**config.mk**
```make
export PLATFORM = asap7
export DESIGN_NAME = xg_reg_if
export DESIGN_NICKNAME = d
export VERILOG_FILES = /design/src/rtl/xg_reg_if.sv
export SDC_FILE = /design/constraint.sdc
export NUM_CORES = 1
export LEC_CHECK = 0
export ABC_AREA = 1
export BUFFER_PORTS_ARGS = -buffer_cell BUFx2_ASAP7_75t_R
export CAP_MARGIN = 10
export CORE_UTILIZATION = 50
export CORNER = WC
export DETAILED_ROUTE_END_ITERATION = 6
export PLACE_DENSITY = 0.73
export SLEW_MARGIN = 20
export SYNTH_ARGS = -nofsm -noshare
export SYNTH_HDL_FRONTEND = slang
export SYNTH_SLANG_ARGS = --single-unit
```
**constraint.sdc**
```tcl
# times in ps, capacitances in fF
create_clock -name clk_sys -period 720 [get_ports clk_sys]
set_input_delay 144 -clock clk_sys [delete_from_list [all_inputs] [get_ports clk_sys]]
set_output_delay 144 -clock clk_sys [all_outputs]
set_load 2 [all_outputs]
```
**src/rtl/xg_reg_if.sv**
```systemverilog
// rtl/xg_reg_if.sv - CPU register interface gathering pattern/attribute bursts for the XG memory manager
module xg_reg_if (
    input  logic        clk_sys,
    input  logic        rst,
    input  logic        cpu_sel,
    input  logic        cpu_wren,
    input  logic [2:0]  cpu_addr,
    input  logic [15:0] cpu_wdata,
    output logic [15:0] cpu_rdata,
    output logic        p_full,
    output logic        a_full,
    input  logic        p_pop,
    input  logic        a_pop,
    output logic [15:0] p_data,
    output logic [15:0] a_data,
    output logic [11:0] par,
    output logic [12:0] aar,
    output logic [7:0]  ri_h_coarse
);

    typedef enum logic {P_FILL, P_DRAIN} p_state_t;
    typedef enum logic {A_FILL, A_DRAIN} a_state_t;

    p_state_t    p_state_q, p_state_d;
    a_state_t    a_state_q, a_state_d;
    logic [4:0]  pwc_q, pwc_d;
    logic [3:0]  prp_q, prp_d;
    logic [2:0]  awc_q, awc_d;
    logic [1:0]  arp_q, arp_d;
    logic [11:0] par_q, par_d;
    logic [12:0] aar_q, aar_d;
    logic [7:0]  hc_q, hc_d;
    logic        p_ovf_q, p_ovf_d;
    logic        a_ovf_q, a_ovf_d;
    logic [15:0] rdata_q, rdata_d;
    logic        p_buf_we, a_buf_we;
    logic        p_ovf_set, a_ovf_set;

    logic [15:0] p_buf_q [16];
    logic [15:0] a_buf_q [4];

    logic wr, rd;
    logic wr_par, wr_pdat, wr_aar, wr_adat, wr_hc, wr_stat;

    assign wr      = cpu_sel & cpu_wren;
    assign rd      = cpu_sel & ~cpu_wren;
    assign wr_par  = wr && (cpu_addr == 3'd0);
    assign wr_pdat = wr && (cpu_addr == 3'd1);
    assign wr_aar  = wr && (cpu_addr == 3'd2);
    assign wr_adat = wr && (cpu_addr == 3'd3);
    assign wr_hc   = wr && (cpu_addr == 3'd4);
    assign wr_stat = wr && (cpu_addr == 3'd5);

    // State at the start of the cycle decides: a write alongside the final pop is still an overflow.
    always_comb begin
        p_state_d = p_state_q;
        pwc_d     = pwc_q;
        prp_d     = prp_q;
        par_d     = par_q;
        p_buf_we  = 1'b0;
        p_ovf_set = 1'b0;
        case (p_state_q)
            P_FILL: begin
                if (wr_pdat) begin
                    p_buf_we = 1'b1;
                    pwc_d    = pwc_q + 5'd1;
                    if (pwc_q == 5'd15) begin
                        p_state_d = P_DRAIN;
                        prp_d     = 4'd0;
                    end
                end else if (wr_par) begin
                    par_d = cpu_wdata[11:0];
                    pwc_d = 5'd0;
                end
            end
            P_DRAIN: begin
                p_ovf_set = wr_pdat | wr_par;
                if (p_pop) begin
                    prp_d = prp_q + 4'd1;
                    if (prp_q == 4'd15) begin
                        p_state_d = P_FILL;
                        pwc_d     = 5'd0;
                        par_d     = par_q + 12'd1;
                    end
                end
            end
            default: p_state_d = P_FILL;
        endcase
    end

    always_comb begin
        a_state_d = a_state_q;
        awc_d     = awc_q;
        arp_d     = arp_q;
        aar_d     = aar_q;
        a_buf_we  = 1'b0;
        a_ovf_set = 1'b0;
        case (a_state_q)
            A_FILL: begin
                if (wr_adat) begin
                    a_buf_we = 1'b1;
                    awc_d    = awc_q + 3'd1;
                    if (awc_q == 3'd3) begin
                        a_state_d = A_DRAIN;
                        arp_d     = 2'd0;
                    end
                end else if (wr_aar) begin
                    aar_d = cpu_wdata[12:0];
                    awc_d = 3'd0;
                end
            end
            A_DRAIN: begin
                a_ovf_set = wr_adat | wr_aar;
                if (a_pop) begin
                    arp_d = arp_q + 2'd1;
                    if (arp_q == 2'd3) begin
                        a_state_d = A_FILL;
                        awc_d     = 3'd0;
                        aar_d     = aar_q + 13'd4;
                    end
                end
            end
            default: a_state_d = A_FILL;
        endcase
    end

    // A new overflow beats a same-cycle STATUS clear.
    always_comb begin
        p_ovf_d = p_ovf_set ? 1'b1 : (wr_stat ? 1'b0 : p_ovf_q);
        a_ovf_d = a_ovf_set ? 1'b1 : (wr_stat ? 1'b0 : a_ovf_q);
        hc_d    = wr_hc ? cpu_wdata[7:0] : hc_q;
        rdata_d = rdata_q;
        if (rd) begin
            case (cpu_addr)
                3'd0:    rdata_d = {4'd0, par_q};
                3'd2:    rdata_d = {3'd0, aar_q};
                3'd4:    rdata_d = {8'd0, hc_q};
                3'd5:    rdata_d = {12'd0, a_ovf_q, p_ovf_q, a_full, p_full};
                default: rdata_d = 16'd0;
            endcase
        end
    end

    always_ff @(posedge clk_sys) begin
        if (rst) begin
            p_state_q <= P_FILL;
            a_state_q <= A_FILL;
            pwc_q     <= 5'd0;
            prp_q     <= 4'd0;
            awc_q     <= 3'd0;
            arp_q     <= 2'd0;
            par_q     <= 12'd0;
            aar_q     <= 13'd0;
            hc_q      <= 8'd0;
            p_ovf_q   <= 1'b0;
            a_ovf_q   <= 1'b0;
            rdata_q   <= 16'd0;
        end else begin
            p_state_q <= p_state_d;
            a_state_q <= a_state_d;
            pwc_q     <= pwc_d;
            prp_q     <= prp_d;
            awc_q     <= awc_d;
            arp_q     <= arp_d;
            par_q     <= par_d;
            aar_q     <= aar_d;
            hc_q      <= hc_d;
            p_ovf_q   <= p_ovf_d;
            a_ovf_q   <= a_ovf_d;
            rdata_q   <= rdata_d;
        end
    end

    always_ff @(posedge clk_sys) begin
        if (p_buf_we) p_buf_q[pwc_q[3:0]] <= cpu_wdata;
        if (a_buf_we) a_buf_q[awc_q[1:0]] <= cpu_wdata;
    end

    assign p_full      = (p_state_q == P_DRAIN);
    assign a_full      = (a_state_q == A_DRAIN);
    assign p_data      = p_buf_q[prp_q];
    assign a_data      = a_buf_q[arp_q];
    assign par         = par_q;
    assign aar         = aar_q;
    assign ri_h_coarse = hc_q;
    assign cpu_rdata   = rdata_q;

endmodule

```
**asap7_excerpts/config.mk**
```make
# From asap7/config.mk (excerpt)
# A value set with ?= is a default, which the design's own settings replace.
export DONT_USE_CELLS          = *x1p*_ASAP7* *xp*_ASAP7*
export DONT_USE_CELLS          += SDF* ICG*
export MIN_ROUTING_LAYER       ?= M2
export MIN_CLK_ROUTING_LAYER   ?= M4
export MAX_ROUTING_LAYER       ?= M7
```
**asap7_excerpts/tech.lef**
```lef
# From asap7/lef/asap7_tech_1x_201209.lef (excerpt)
LAYER M1
  TYPE ROUTING ;
  DIRECTION VERTICAL ;
  PITCH 0.036 ;
  WIDTH 0.018 ;
END M1
LAYER M2
  TYPE ROUTING ;
  DIRECTION HORIZONTAL ;
  WIDTH 0.018 ;
  PITCH 0.045 0.036 ;
END M2
LAYER M3
  TYPE ROUTING ;
  DIRECTION VERTICAL ;
  PITCH 0.036 ;
  WIDTH 0.018 ;
END M3
LAYER M4
  TYPE ROUTING ;
  DIRECTION HORIZONTAL ;
  PITCH 0.048 ;
  WIDTH 0.024 ;
END M4
LAYER M5
  TYPE ROUTING ;
  DIRECTION VERTICAL ;
  PITCH 0.048 ;
  WIDTH 0.024 ;
END M5
LAYER M6
  TYPE ROUTING ;
  DIRECTION HORIZONTAL ;
  PITCH 0.064 ;
  WIDTH 0.032 ;
END M6
LAYER M7
  TYPE ROUTING ;
  DIRECTION VERTICAL ;
  PITCH 0.064 ;
  WIDTH 0.032 ;
  TYPE ROUTING ;
  DIRECTION VERTICAL ;
END M7
# From asap7/lef/asap7sc7p5t_28_R_1x_220121a.lef (excerpt)
SITE asap7sc7p5t
  CLASS CORE ;
  SIZE 0.054 BY 0.270 ;
END asap7sc7p5t
```
**asap7_excerpts/setRC.tcl**
```tcl
# From asap7/setRC.tcl (excerpt)
# Resistance in kohm and capacitance in fF, per um of wire. Final timing uses extracted values instead.
set_layer_rc -layer M2 -resistance 4.62311E-02 -capacitance 1.84542E-01
set_layer_rc -layer M3 -resistance 3.63251E-02 -capacitance 1.53955E-01
set_layer_rc -layer M4 -resistance 2.03083E-02 -capacitance 1.89434E-01
set_layer_rc -layer M5 -resistance 1.93005E-02 -capacitance 1.71593E-01
set_layer_rc -layer M6 -resistance 1.18619E-02 -capacitance 1.76146E-01
set_layer_rc -layer M7 -resistance 1.25311E-02 -capacitance 1.47030E-01
set_wire_rc -signal -resistance 3.23151E-02 -capacitance 1.73323E-01
set_wire_rc -clock -resistance 5.13971E-02 -capacitance 1.44549E-01
```
**asap7_excerpts/cells.lib**
```liberty
/* An excerpt, not the whole library; the values are those that the flow read. Cells: for some kinds
   of gate, the type with the most instances after synthesis of the first run. Some cells of the
   worst setup path after layout of the first run are included. Delay tables are given for some arcs
   of that path, cut to the rows and columns near its slews and loads. Of an arc's conditions, only
   those that set its delay on the path are kept. The other tables are samples, cut to their first
   index points. All files have the units and conditions of the first. Other cells, attributes and
   tables are omitted. */
/* asap7/lib/NLDM/asap7sc7p5t_AO_RVT_SS_nldm_211120.lib.gz */
library (asap7sc7p5t_AO_RVT_SS_nldm_211120) {
  delay_model : table_lookup;
  capacitive_load_unit (1,ff);
  leakage_power_unit : "1pW";
  time_unit : "1ps";
  voltage_unit : "1V";
  nom_temperature : 100;
  nom_voltage : 0.63;
  operating_conditions (PVT_0P63V_100C) {
    process : 1;
    temperature : 100;
    voltage : 0.63;
  }
  lu_table_template (delay_template_7x7_x1) {
    variable_1 : input_net_transition;
    variable_2 : total_output_net_capacitance;
  }
  cell (AO21x1_ASAP7_75t_R) {
    area : 0.08748;
    leakage_power () {
      value : 1595.57;
    }
    pin (Y) {
      direction : output;
      function : "(A1 * A2) + (B)";
      max_capacitance : 46.08;
      timing () {
        related_pin : "B";
        timing_sense : positive_unate;
        timing_type : combinational;
        when : "(!A1 * A2)";
        cell_fall (delay_template_7x7_x1) {
          index_1 ("10, 20, 40");
          index_2 ("0.72, 1.44, 2.88");
          values ( \
            "32.5565, 37.1781, 45.1118", \
            "34.9007, 39.5338, 47.4676", \
            "39.6074, 44.2429, 52.202" \
          );
        }
      }
    }
    pin (A1) {
      direction : input;
      capacitance : 0.514506;
    }
    pin (A2) {
      direction : input;
      capacitance : 0.528252;
    }
    pin (B) {
      direction : input;
      capacitance : 0.529141;
    }
  }
}
/* asap7/lib/NLDM/asap7sc7p5t_INVBUF_RVT_SS_nldm_220122.lib.gz */
library (asap7sc7p5t_INVBUF_RVT_SS_nldm_211120) {
  lu_table_template (delay_template_7x7_x1) {
    variable_1 : input_net_transition;
    variable_2 : total_output_net_capacitance;
  }
  cell (BUFx2_ASAP7_75t_R) {
    area : 0.0729;
    pin (Y) {
      direction : output;
      function : "A";
      max_capacitance : 92.16;
      timing () {
        related_pin : "A";
        timing_sense : positive_unate;
        timing_type : combinational;
        cell_rise (delay_template_7x7_x1) {
          index_1 ("10, 20, 40");
          index_2 ("1.44, 2.88");
          values ( \
            "26.3042, 31.6256", \
            "29.897, 35.1704", \
            "36.702, 41.9959" \
          );
        }
      }
    }
    pin (A) {
      direction : input;
      capacitance : 0.5065;
    }
  }
}
/* asap7/lib/NLDM/asap7sc7p5t_OA_RVT_SS_nldm_211120.lib.gz */
library (asap7sc7p5t_OA_RVT_SS_nldm_211120) {
  lu_table_template (delay_template_7x7_x1) {
    variable_1 : input_net_transition;
    variable_2 : total_output_net_capacitance;
  }
  cell (OAI21x1_ASAP7_75t_R) {
    area : 0.11664;
    leakage_power () {
      value : 1909.21;
    }
    pin (Y) {
      direction : output;
      function : "(!A1 * !A2) + (!B)";
      max_capacitance : 46.08;
      timing () {
        related_pin : "A2";
        timing_sense : negative_unate;
        timing_type : combinational;
        cell_fall (delay_template_7x7_x1) {
          index_1 ("10, 20, 40");
          index_2 ("0.72, 1.44");
          values ( \
            "12.3579, 15.5577", \
            "14.9205, 18.25", \
            "18.8855, 22.7291" \
          );
        }
      }
    }
    pin (A1) {
      direction : input;
      capacitance : 1.02824;
    }
    pin (A2) {
      direction : input;
      capacitance : 0.874367;
    }
    pin (B) {
      direction : input;
      capacitance : 1.16756;
    }
  }
}
/* asap7/lib/NLDM/asap7sc7p5t_SEQ_RVT_SS_nldm_220123.lib */
library (asap7sc7p5t_SEQ_RVT_SS_nldm_220123) {
  lu_table_template (delay_template_7x7) {
    variable_1 : input_net_transition;
    variable_2 : total_output_net_capacitance;
  }
  power_lut_template (passive_power_template_7x1) {
    variable_1 : input_transition_time;
  }
  cell (DFFHQNx1_ASAP7_75t_R) {
    area : 0.2916;
    leakage_power () {
      value : 3148.24;
    }
    pin (QN) {
      direction : output;
      function : "IQN";
      max_capacitance : 46.08;
    }
    pin (CLK) {
      direction : input;
      capacitance : 0.446638;
      internal_power () {
        when : "(!D * !QN)";
        fall_power (passive_power_template_7x1) {
          index_1 ("5, 10, 20");
          values ( \
            "0.451302, 0.449199, 0.445102" \
          );
        }
      }
    }
    pin (D) {
      direction : input;
      capacitance : 0.524726;
    }
    ff (IQN,IQNN) {
      clocked_on : "CLK";
      next_state : "!D";
    }
  }
  cell (DFFHQNx3_ASAP7_75t_R) {
    area : 0.32076;
    pin (QN) {
      direction : output;
      function : "IQN";
      max_capacitance : 92.16;
      timing () {
        related_pin : "CLK";
        timing_sense : non_unate;
        timing_type : rising_edge;
        cell_fall (delay_template_7x7) {
          index_1 ("20, 40, 80");
          index_2 ("11.52, 23.04");
          values ( \
            "145.661, 172.727", \
            "152.595, 179.669", \
            "163.283, 190.325" \
          );
        }
      }
    }
    pin (CLK) {
      direction : input;
      capacitance : 0.447474;
    }
    pin (D) {
      direction : input;
      capacitance : 0.52504;
    }
    ff (IQN,IQNN) {
      clocked_on : "CLK";
      next_state : "!D";
    }
  }
}
/* asap7/lib/NLDM/asap7sc7p5t_SIMPLE_RVT_SS_nldm_211120.lib.gz */
library (asap7sc7p5t_SIMPLE_RVT_SS_nldm_211120) {
  lu_table_template (delay_template_7x7_x1) {
    variable_1 : input_net_transition;
    variable_2 : total_output_net_capacitance;
  }
  cell (NAND2x1_ASAP7_75t_R) {
    area : 0.08748;
    leakage_power () {
      value : 1019.9;
    }
    pin (Y) {
      direction : output;
      function : "(!A) + (!B)";
      max_capacitance : 46.08;
      timing () {
        related_pin : "A";
        timing_sense : negative_unate;
        timing_type : combinational;
        cell_rise (delay_template_7x7_x1) {
          index_1 ("5, 10, 20, 40");
          index_2 ("0.72, 1.44, 2.88, 5.76");
          values ( \
            "15.0962, 19.883, 29.2549, 47.7918", \
            "16.7544, 21.5823, 30.9931, 49.4975", \
            "20.3222, 25.1208, 34.5319, 53.1347", \
            "27.0473, 32.5429, 42.1174, 60.3528" \
          );
        }
      }
    }
    pin (A) {
      direction : input;
      capacitance : 0.924899;
    }
    pin (B) {
      direction : input;
      capacitance : 0.924444;
    }
  }
}
```
### Use of the excerpt's cells after synthesis of the first run

Cells by type:

| cell type | count | area (µm²) |
|---|---|---|
| AO21x1 | 546 | 47.764 |
| DFFHQNx1 | 390 | 113.724 |
| NAND2x1 | 318 | 27.819 |
| OAI21x1 | 221 | 25.777 |
| BUFx2 | 173 | 12.612 |
| types not in the excerpt (29) | 771 | 78.688 |
| all cells | 2419 | 306.384 |

### Slew, load and delay along the final worst setup path of the first run

Extracted parasitics: loads include the wires, and delays are computed at the effective capacitance, not at the whole load.

| start of the path | value |
|---|---|
| path type | register to output |
| clock arrival at the launching flip-flop | 137.6 ps |

Arcs:

| cell type | pins | transitions | input wire delay (ps) | input slew (ps) | output load (fF) | arc delay (ps) |
|---|---|---|---|---|---|---|
| DFFHQNx3 | CLK -> QN | rise -> fall | 0.0 | 23.9 | 11.57 | 146.5 |
| BUFx6f | A -> Y | fall -> fall | 1.8 | 85.7 | 6.31 | 50.1 |
| BUFx8 | A -> Y | fall -> fall | 2.7 | 23.6 | 6.52 | 44.6 |
| AO21x1 | A2 -> Y | fall -> fall | 0.8 | 21.6 | 0.68 | 32.9 |
| AO21x1 | B -> Y | fall -> fall | 0.1 | 17.1 | 0.95 | 35.6 |
| NAND2x1 | A -> Y | fall -> rise | 0.0 | 18.1 | 1.80 | 26.7 |
| OAI21x1 | A2 -> Y | rise -> fall | 0.3 | 36.4 | 0.92 | 19.2 |
| NAND2x1 | A -> Y | fall -> rise | 0.0 | 37.8 | 0.77 | 26.6 |
| BUFx2 | A -> Y | rise -> rise | 0.1 | 27.0 | 2.20 | 35.0 |

| at the end point | value |
|---|---|
| arrival | 560.8 ps |
| data required time | 576.0 ps |
| setup slack | 15.2 ps |

==> metrics.cfg, run 1 <==
[synthesis]
synth-seq-area-share_pct=37.1
synthDistinctLibCells=34
yosys_warnings=1
ys_ff_latch=390
synth_top_area_share_pct=37.1
syn-instance-count=2419
synth_area_sq_um=306
synth.largest_area_cell=DFFHQNx1
yosys-top-cells-area=DFFHQNx1, AO21x1, NAND2x1
syn_avg_cell_area_sq_um=0.127

[power]
p_comb_share_pct=11.1
seq_power_share_pct=49.8
power_frac_clock_pct=39.0
p_per_area_nw_per_um2=3350
switchingPower_mw=0.260
switching_share_pct=24.2
p_int_mw=0.808
design_power_total_mw=1.07
peakVddDrop_uv=1830
p_leak_nw=4150

[timing]
max_freq_mhz=1420
period_needed_ps=705
hold_ws_ps=50.9
relSlewSlack_pct=21.5
timing.final.crit_share_pct=97.9
setup_viol=0
worst_slew_pin_slew_ps=251
fin_tns_setup_ps=0
clock-skew-final_ps=12.0
setup_slack_ps=15.2
hold_violations=0
rsz0062_at_grt=true
drv_slew=0

[detailed_routing]
drcViolationCount=0
viasPerCell=8.22
drt_wl_total_microns=7010
drt-pass1-iter-count=6
postRouteAntennaNets=0
wl_per_cell_microns=2.70
wl_m3_microns=3530
vias=21297
drtIter0Drc=471
m4_length_microns=719
wl_m2_microns=2610

[clocking]
clk_pin_slew_ps=24
cts_max_level=1
hold_buffers=0
cts.path.max_buffers=3
cts-root-buf=BUFx8
clkSinkCount=390
numCtsBuffers=23
cts_tree=built
clk_latency_ps=136

[grt]
grt.total_usage_pct=11.4
grt_pass1_vias=18738
grt_overflow=0
grt_first_pass_wirelength_microns=10400
grt_max_degree=97

[place]
port-buffer-count=104
gp_congestion=0.566
dpl_cell_area_sq_um=305
hpwlAfterDp_microns=4410
pre_cts_ws_ps=118

[critical_path]
critPathKind=reg -> out
setup.worst_path.start_class=flop
critPathMaxFanout=7
path_cells=BUFx6f > BUFx8 > AO21x1 > AO21x1 > NAND2x1 > OAI21x1 > NAND2x1 > BUFx2
cpMaxStageDelayCell=DFFHQNx3
cp-end-kind=primary output
critical_path_arrival_ps=561
worstPathRequired_ps=576
max_stage_delay_ps=146

[die]
io_pins=108
fp-row-count=91
die_w_microns=26.8
start_util_pct=50.5
core_area_sq_um=606
die_h_microns=26.8
dieArea_sq_um=716

[cells_and_area]
drive_gt1_share_pct=16.9
final_area_sq_um=320
area_growth_pct=4.45
antenna_cells=0
fin_nets=2416

[worst_hold_path]
hp-class=in -> reg

[status]
outcome=finished, final reports clean

[job]
drv_cap=0

[sequential cells by signal (all words and copies together) (netlist names), named ones only]
register and cells:
p_buf_q 256, a_buf_q 64, aar 13, cpu_rdata 13, par 12, ri_h_coarse 8
pwc_q 5, prp_q 4, awc_q 3, arp_q 2, a_full 1, a_ovf_q 1
p_full 1, p_ovf_q 1
[what timing repair did]
action | in CTS | in global routing
hold endpoints to repair | 0 | 0
setup endpoints to repair | 16 | 15
cloned | 1 | 6
gates resized for setup | 9 | 24
pin swaps | 0 | 5
setup buffers | 5 | 8
[through the flow]
| step | util [%] | cells |
|---|---|---|
| 6_report | 52.8 | 2590 |
| 3_3_place_gp | 50.4 | 2527 |
| 3_5_place_dp | 50.4 | 2527 |
| 2_1_floorplan | - | 2421 |
| 4_1_cts | 52.3 | 2575 |
| 5_1_grt | 52.8 | 2590 |
[cells by family after synthesis]
logic type             Yosys count  synth area share, %
AND/OR/NAND/NOR                709                 24.3
AO/OA/AOI/OAI                  932                 30.0
other                            1               0.0143
flip-flops                     390                 37.1
buffers and inverters          387                 8.49
[area by class of cell]
| cell class | count | area (sq um) |
|---|---|---|
| clock inverter | 8 | 0.933 |
| sequential | 390 | 114 |
| fill | 2905 | 286 |
| timing repair inverter | 2 | 0.175 |
| clock buffer | 34 | 9.83 |
| timing repair buffer | 175 | 16.1 |
| tap | 182 | 5.31 |
| inverter | 155 | 7.03 |
| tie | 3 | 0.131 |
| multi-input combinational | 1641 | 167 |
[layout by cell type (no fill, tap or decap), drive strengths merged, types with 8 or more instances in the layout]
cell type	instances
AND2	54
AND3	12
AND4	8
AO21	546
AO22	9
AOI21	78
BUF	209
DFFHQN	390
INV	164
NAND2	352
NAND3	134
NOR2	103
OA21	65
OA211	11
OAI21	221
OR3	41
[critical path: cells and delay by family, from the launching register on]
kind            cells  cell delay (ps)
flops               1              146
simple gates        2               53
buf+inv             3              130
compound gates      3               88
[power groups by stage]
stage | logic [mW] | clock network, mW | registers [mW]
floorplan | 0.0936 | 0 | 0.550
global placement | 0.118 | 0 | 0.551
detailed placement | 0.120 | 0 | 0.551
CTS | 0.120 | 0.419 | 0.535
global route | 0.126 | 0.433 | 0.534
finish | 0.119 | 0.419 | 0.534
[cells in the mapped netlist, drive strengths merged]
master / n
NAND2: 352
NAND3: 134
OR3: 41
OA211: 11
DFFHQN: 390
AOI22: 1
OR4: 3
OA21: 65
AO22: 9
OR2: 1
OAI21: 221
NOR2: 103
AOI21: 78
TIELO: 1
AO21: 546
AND4: 8
NOR3: 1
OAI22: 1
INV: 155
AND2: 54
BUF: 232
AND3: 12
[worst paths after layout]
path	start	endpoint	slack (ps)	depth (start not counted)
min	p_pop	p_full	51	3
max reg2reg	p_full	par[7]	208	8
min reg2reg	p_buf_q[6][14]	p_buf_q[6][14]	76	1
max	flop	p_data[5]	15	8
[metal layers]
layer	track usage, %	part of all wire [%]
M4	2.27	10
M7	0	0.029
M5	1.60	2.0
M3	23.9	50
M2	27.2	37
M6	0	0
(Power assumes the default switching activity.)
==> inputs of run 2 (changes only) <==
- ABC_AREA: 1 -> not set
- PLACE_DENSITY: 0.73 -> 0.71
==> run 2 against run 1 <==
Clock skew increased by 3.4 ps. Via count fell by 11%. First-iteration DRC count decreased by 19%. Design area shrank 8.6%. Combinational power hardly changed. Wire length fell by 17%. Core utilization increased by 0.82 points. Maximum frequency shrank 1.9%. Synthesized cell count shrank 7.3%. Register-to-register slack got worse by 37 ps. Global-route usage down 0.92 points. Sequential cell count unchanged. Critical path type unchanged. Highest routed layer is now M5.
==> metrics.cfg, run 2 <==
[clocking]
numCtsBuffers=23  ; unchanged
clkSinkCount=390  ; unchanged
cts_max_level=1  ; unchanged
cts.path.max_buffers=3  ; unchanged
clk_latency_ps=137  ; about the same
cts-root-buf=BUFx8
clk_pin_slew_ps=24  ; about the same
cts_tree=built

[job]
drv_cap=0  ; unchanged

[timing]
worst_slew_pin_slew_ps=237  ; -14.0 ps
clock-skew-final_ps=15.3  ; +3.37 ps
period_needed_ps=718  ; +13.4 ps
max_freq_mhz=1390  ; -1.9%
fin_tns_setup_ps=0  ; unchanged
drv_slew=0  ; unchanged
timing.final.crit_share_pct=99.8  ; +1.9 points
setup_viol=0  ; unchanged
relSlewSlack_pct=25.9  ; +4.4 points
hold_violations=0  ; unchanged
rsz0062_at_grt=true

[synthesis]
async_flop_share_pct=0  ; unchanged
synth_top_area_share_pct=41.0  ; +3.9 points
yosys_warnings=1  ; unchanged
synth_most_common_cell=NAND2x1
synth.largest_area_cell=DFFHQNx1
synth-seq-area-share_pct=41.0  ; +3.9 points
synthDistinctLibCells=33  ; -2.9%
syn-instance-count=2242  ; -7.3%
ys_dominant_reg_cell=DFFHQNx1
syn_avg_cell_area_sq_um=0.124  ; -2.3%
ys_ff_latch=390  ; unchanged
ys_top_cells_by_count=NAND2x1, DFFHQNx1, OA21x2
synth_area_sq_um=277  ; -9.5%
yosys-top-cells-area=DFFHQNx1, NAND2x1, OA21x2

[detailed_routing]
postRouteAntennaNets=0  ; unchanged
drt-pass1-iter-count=4  ; -2
viasPerCell=7.84  ; -4.6%
drt_wl_total_microns=5840  ; -17%
m4_length_microns=612  ; -15%
wl_per_cell_microns=2.43  ; -10%
wl_m2_microns=2360  ; -9.6%
drcViolationCount=0  ; unchanged
drtIter0Drc=381  ; -19%
wl_m3_microns=2770  ; -21%
vias=18884  ; -11%

[die]
fp-row-count=86  ; -5.5%
start_util_pct=50.9  ; +0.33 points
io_pins=108  ; unchanged
die_h_microns=25.6  ; -4.5%
core_area_sq_um=545  ; -10%
die_w_microns=25.6  ; -4.5%
dieArea_sq_um=653  ; -8.8%

[place]
hpwlAfterDp_microns=3630  ; -18%
port-buffer-count=104  ; unchanged
dpl_cell_area_sq_um=278  ; -9.1%
gp_congestion=0.571  ; +0.81%

[grt]
grt_overflow=0  ; unchanged
grt.total_usage_pct=10.4  ; -0.92 points
grt_max_degree=74  ; -24%
grt_first_pass_wirelength_microns=8870  ; -15%
grt_pass1_vias=16934  ; -9.6%

[cells_and_area]
final_common_cell=NAND2x1
area_growth_pct=5.38
antenna_cells=0  ; unchanged
fin_nets=2244  ; -7.1%
final_area_sq_um=292  ; -8.6%
most-common-layout-cells=NAND2x1, DFFHQNx1, OA21x2
largest_register_ffs=256  ; unchanged
drive_gt1_share_pct=33.5  ; +17 points

[power]
p_int_mw=0.814  ; +0.72%
peakVddDrop_uv=1810  ; -1.6%
p_leak_nw=4090  ; -1.6%
switchingPower_mw=0.245  ; -5.8%
p_per_area_nw_per_um2=3630  ; +8.5%
switching_share_pct=23.0  ; -1.2 points
seq_power_share_pct=51.5  ; +1.7 points
power_frac_clock_pct=37.3  ; -1.7 points
p_comb_share_pct=11.2  ; about the same

[critical_path]
critPathKind=reg -> out
critPathMaxFanout=10  ; +3
cp-end-kind=primary output
worstPathRequired_ps=576  ; about the same
critical_path_arrival_ps=574  ; +13 ps
setup.worst_path.start_class=flop

[status]
outcome=finished, final reports clean

[worst_hold_path]
hp-class=in -> reg

[run 2: changes by cell type after synthesis, moves of 124 or more]
cell / before / now
OAI21x1: 221 / 21
OA211x2: 11 / 158
NAND3x1: 133 / 2
NAND2x1: 318 / 442
OA21x2: 65 / 314
AO21x1: 546 / 161
[run 2: worst paths after layout]
| path | startpoint | end | slack (ps) | cells after the start |
|---|---|---|---|---|
| hold / removal | rst | pwc_q[1] | 73 | 2 |
| setup reg to reg | a_full | a_buf_q[3][15] | 171 | 5 |
| hold reg to reg | cpu_rdata[10] | cpu_rdata[10] | 87 | 1 |
| setup / recovery | flop | p_data[6] | 2 | 8 |
[run 2: stage by stage]
stage	std cells	hold WS (ps)	util, %	power, mW	setup WS [ps]
5_1_grt	2408	69.5	53.6	1.09	-15.4
3_3_place_gp	2345	85.5	50.9	0.681	90.3
6_report	2408	72.8	53.6	1.06	1.72
3_5_place_dp	2345	85.3	50.9	0.682	86.8
2_1_floorplan	2244	82.5	-	0.656	187
4_1_cts	2395	68.4	53.1	1.06	1.06
[run 2: area by class of cell]
class / instances / area [sq um]
inverter: 223 / 9.89
timing repair inverter: 1 / 0.0875
multi-input combinational: 1410 / 137
timing repair buffer: 167 / 16.0
fill: 2682 / 253
clock buffer: 35 / 9.33
clock inverter: 7 / 0.612
sequential: 390 / 114
tie: 3 / 0.131
tap: 172 / 5.02
[run 2: worst max-delay path, cell delays in order, from the launching register on]
cell and delay [ps]:
DFFHQNx3 113, BUFx12f 42, BUFx12f 33, BUFx12f 30, OA211x2 49, OR3x1 49
AND3x1 32, AO21x1 44, BUFx3 36
[run 2: cells by family (layout without fill, tap and decap cells)]
| family | Yosys count | count (layout) | synth area share (%) |
|---|---|---|---|
| buf+inv | 441 | 433 | 9.45 |
| simple gates | 699 | 699 | 22.3 |
| other cells | 1 | 3 | 0.0158 |
| flops | 390 | 390 | 41.0 |
| compound gates | 711 | 711 | 27.2 |
[run 2: power by group through the flow]
stage               sequential (mW)  combinational [mW]  clock, mW
CTS                           0.548               0.119      0.398
global placement              0.564               0.117          0
detailed placement            0.564               0.118          0
global route                  0.548               0.125      0.413
finish                        0.548               0.119      0.396
floorplan                     0.563              0.0934          0
[run 2: per-layer routing]
metal  global-route usage (%)  vias to the layer above  part of all wire, %
M1                          -                     7346                    -
M2                       25.9                    10435                   40
M3                       21.0                     1012                   47
M4                       2.36                       91                   10
M5                       1.48                        0                  1.7
M6                          0                        0                    0
M7                          0                        -                    0
[run 2: what timing repair did]
item                                    CTS  global route
hold buffers                              0             0
cloned                                    2             6
pin swaps                                 0             6
endpoints found under the setup margin   16            16
setup buffers                             6             5
resized for setup                        35            32
==> inputs of run 3 (changes only) <==
- PLACE_DENSITY: 0.71 -> 0.75
- clock period: 720 -> 790 ps (I/O delays scaled with it)
==> run 3 against run 2 <==
Clock-buffer cell count decreased by 3. Die area unchanged. First-iteration DRC count shrank 0.52%. Critical path type unchanged. Largest cell class unchanged.
==> metrics.cfg, run 3 (synthesis results as in run 2) <==
[critical_path]
rr_worst_depth=7  ; +2
critPathMaxFanout=68  ; +58
critPathKind=reg -> out
regToRegEndpoint=a_buf_q[2][14]
path_cells=BUFx5 > OA211x2 > OR3x1 > AND3x1 > AO21x1 > BUFx2
cp-end-kind=primary output
cpMaxStageDelayCell=DFFHQNx3
r2r_setup_slack_ps=264  ; +93 ps
timing.rr.start=a_full
max_stage_delay_ps=117  ; +4 ps
setup.worst_path.start_class=flop
worstPathRequired_ps=632  ; +56 ps
critical_path_arrival_ps=621  ; +47 ps

[timing]
max_freq_mhz=1280
timing.final.crit_share_pct=98.6
hold_ws_ps=83.3  ; +10.5 ps
drv_slew=0  ; unchanged
hold_violations=0  ; unchanged
setup_viol=0  ; unchanged
worst_slew_pin_slew_ps=241  ; +4.03 ps
clock-skew-final_ps=11.4  ; -3.91 ps
rsz0062_at_grt=false
period_needed_ps=779
relSlewSlack_pct=24.6  ; -1.3 points
fin_tns_setup_ps=0  ; unchanged

[power]
p_leak_nw=3930  ; -3.9%
peakVddDrop_uv=1540  ; -15%
design_power_total_mw=0.956  ; -10%
p_per_area_nw_per_um2=3320  ; -8.6%

[cells_and_area]
area_growth_pct=3.81
antenna_cells=0  ; unchanged
most-common-layout-cells=NAND2x1, DFFHQNx1, OA21x2
final_common_cell=NAND2x1
fillerInstances=2657  ; -0.93%
drive_gt1_share_pct=32.8  ; -0.69 points
finalNonFillerCells=2391  ; -0.71%
multi_input_comb_area_sq_um=137  ; about the same
final_area_sq_um=288  ; -1.5%
seq_area_sq_um=114  ; unchanged
largest_register_ffs=256  ; unchanged
fin_nets=2228  ; -0.71%

[clocking]
cts-root-buf=BUFx8
clk_latency_ps=131  ; -5 ps
cts_max_level=1  ; unchanged
clkSinkCount=390  ; unchanged
cts_tree=built
clk_pin_slew_ps=25  ; about the same
numCtsBuffers=22  ; -4.3%
cts.path.max_buffers=3  ; unchanged

[place]
placed_cells=2348  ; +0.13%
port-buffer-count=104  ; unchanged
gp_congestion=0.565  ; -0.96%
dpl_cell_area_sq_um=278  ; +0.11%
hpwlAfterDp_microns=3690  ; +1.4%

[detailed_routing]
postRouteAntennaNets=0  ; unchanged
drt_wl_total_microns=5770  ; -1.3%
drt-pass1-iter-count=4  ; unchanged
viasPerCell=7.92  ; +0.97%
drcViolationCount=0  ; unchanged
drtIter0Drc=379  ; -0.52%
vias=18932  ; +0.25%
wl_per_cell_microns=2.41  ; -0.62%

[grt]
grt_overflow=0  ; unchanged
grt_first_pass_wirelength_microns=8860  ; -0.20%
grt.total_usage_pct=10.4  ; -0.022 points
grt_pass1_vias=16942  ; +0.047%
grt_max_degree=69  ; -6.8%

[job]
drv_cap=0  ; unchanged

[die]
core_area_sq_um=545  ; unchanged
die_h_microns=25.6  ; unchanged
start_util_pct=50.9  ; unchanged
fp-row-count=86  ; unchanged
dieArea_sq_um=653  ; unchanged
io_pins=108  ; unchanged
die_w_microns=25.6  ; unchanged

[worst_hold_path]
hp-class=in -> reg
holdPathEnd=pwc_q[1]
holdPathStages=2  ; unchanged
hold_start=rst

[status]
outcome=finished, final reports clean

[run 3: cell count changes in the layout (fill, tap and decap cells not counted), moves of 3 or more]
cell | previous run | this run
BUFx12f | 11 | 0
AND3x1 | 24 | 27
BUFx2 | 114 | 130
BUFx4f | 5 | 1
AND3x2 | 3 | 0
BUFx3 | 31 | 13
[run 3: worst max-delay path: cells and delay by family, from the launching register on]
| kind | cells | cell delay, ps |
|---|---|---|
| buf+inv | 2 | 128 |
| compound gates | 2 | 138 |
| simple gates | 2 | 80 |
| flops | 1 | 117 |
[run 3: metrics by stage]
step / util [%] / setup WS [ps]
5_1_grt: 52.8 / 0.567
2_1_floorplan: - / 243
3_3_place_gp: 51.0 / 138
3_5_place_dp: 51.0 / 128
6_report: 52.8 / 10.9
4_1_cts: 52.7 / 0.144
[run 3: worst max path at each step]
stage           startpoint              to  slack, ps  cells after the start
6_report              flop       p_data[3]         11                      6
5_1_grt               flop       p_data[3]        0.6                      6
4_1_cts               flop       p_data[7]        0.1                      7
3_5_place_dp   cpu_addr[0]   p_buf_q[9][8]        128                      7
3_3_place_gp   cpu_addr[0]  p_buf_q[10][8]        138                      7
2_1_floorplan         flop       p_data[2]        243                      7
[run 3: area by class of cell]
cell class,count,area share [%]
clock buffer,32,3.05
clock inverter,8,0.314
inverter,223,3.40
multi-input combinational,1410,47.7
timing repair buffer,153,4.19
sequential,390,39.5
tap,172,1.74
tie,3,0.0456
[run 3: repair_timing]
item / 4_1_cts / 5_1_grt
resized for setup: 0 / 2
setup buffers: 0 / 3
hold buffers: 0 / 0
setup endpoints to repair: 0 / 16
[run 3: power breakdown]
part | total (mW) | switching (mW) | internal (mW)
Clock | 0.350 | 0.162 | 0.188
Sequential | 0.499 | 0.0125 | 0.485
Combinational | 0.107 | 0.0479 | 0.0570
Total | 0.956 | 0.222 | 0.730
[run 3: layer usage]
metal  up-vias  track usage (%)  share of wire, %  wire length [microns]
M7           -                0                 0                      0
M6           0                0                 0                      0
M5           0             1.10               1.6                     91
M4          92             2.54                11                    637
M3        1087             21.3                49                   2800
M2       10440             25.6                39                   2240
M1        7313                -                 -                      -
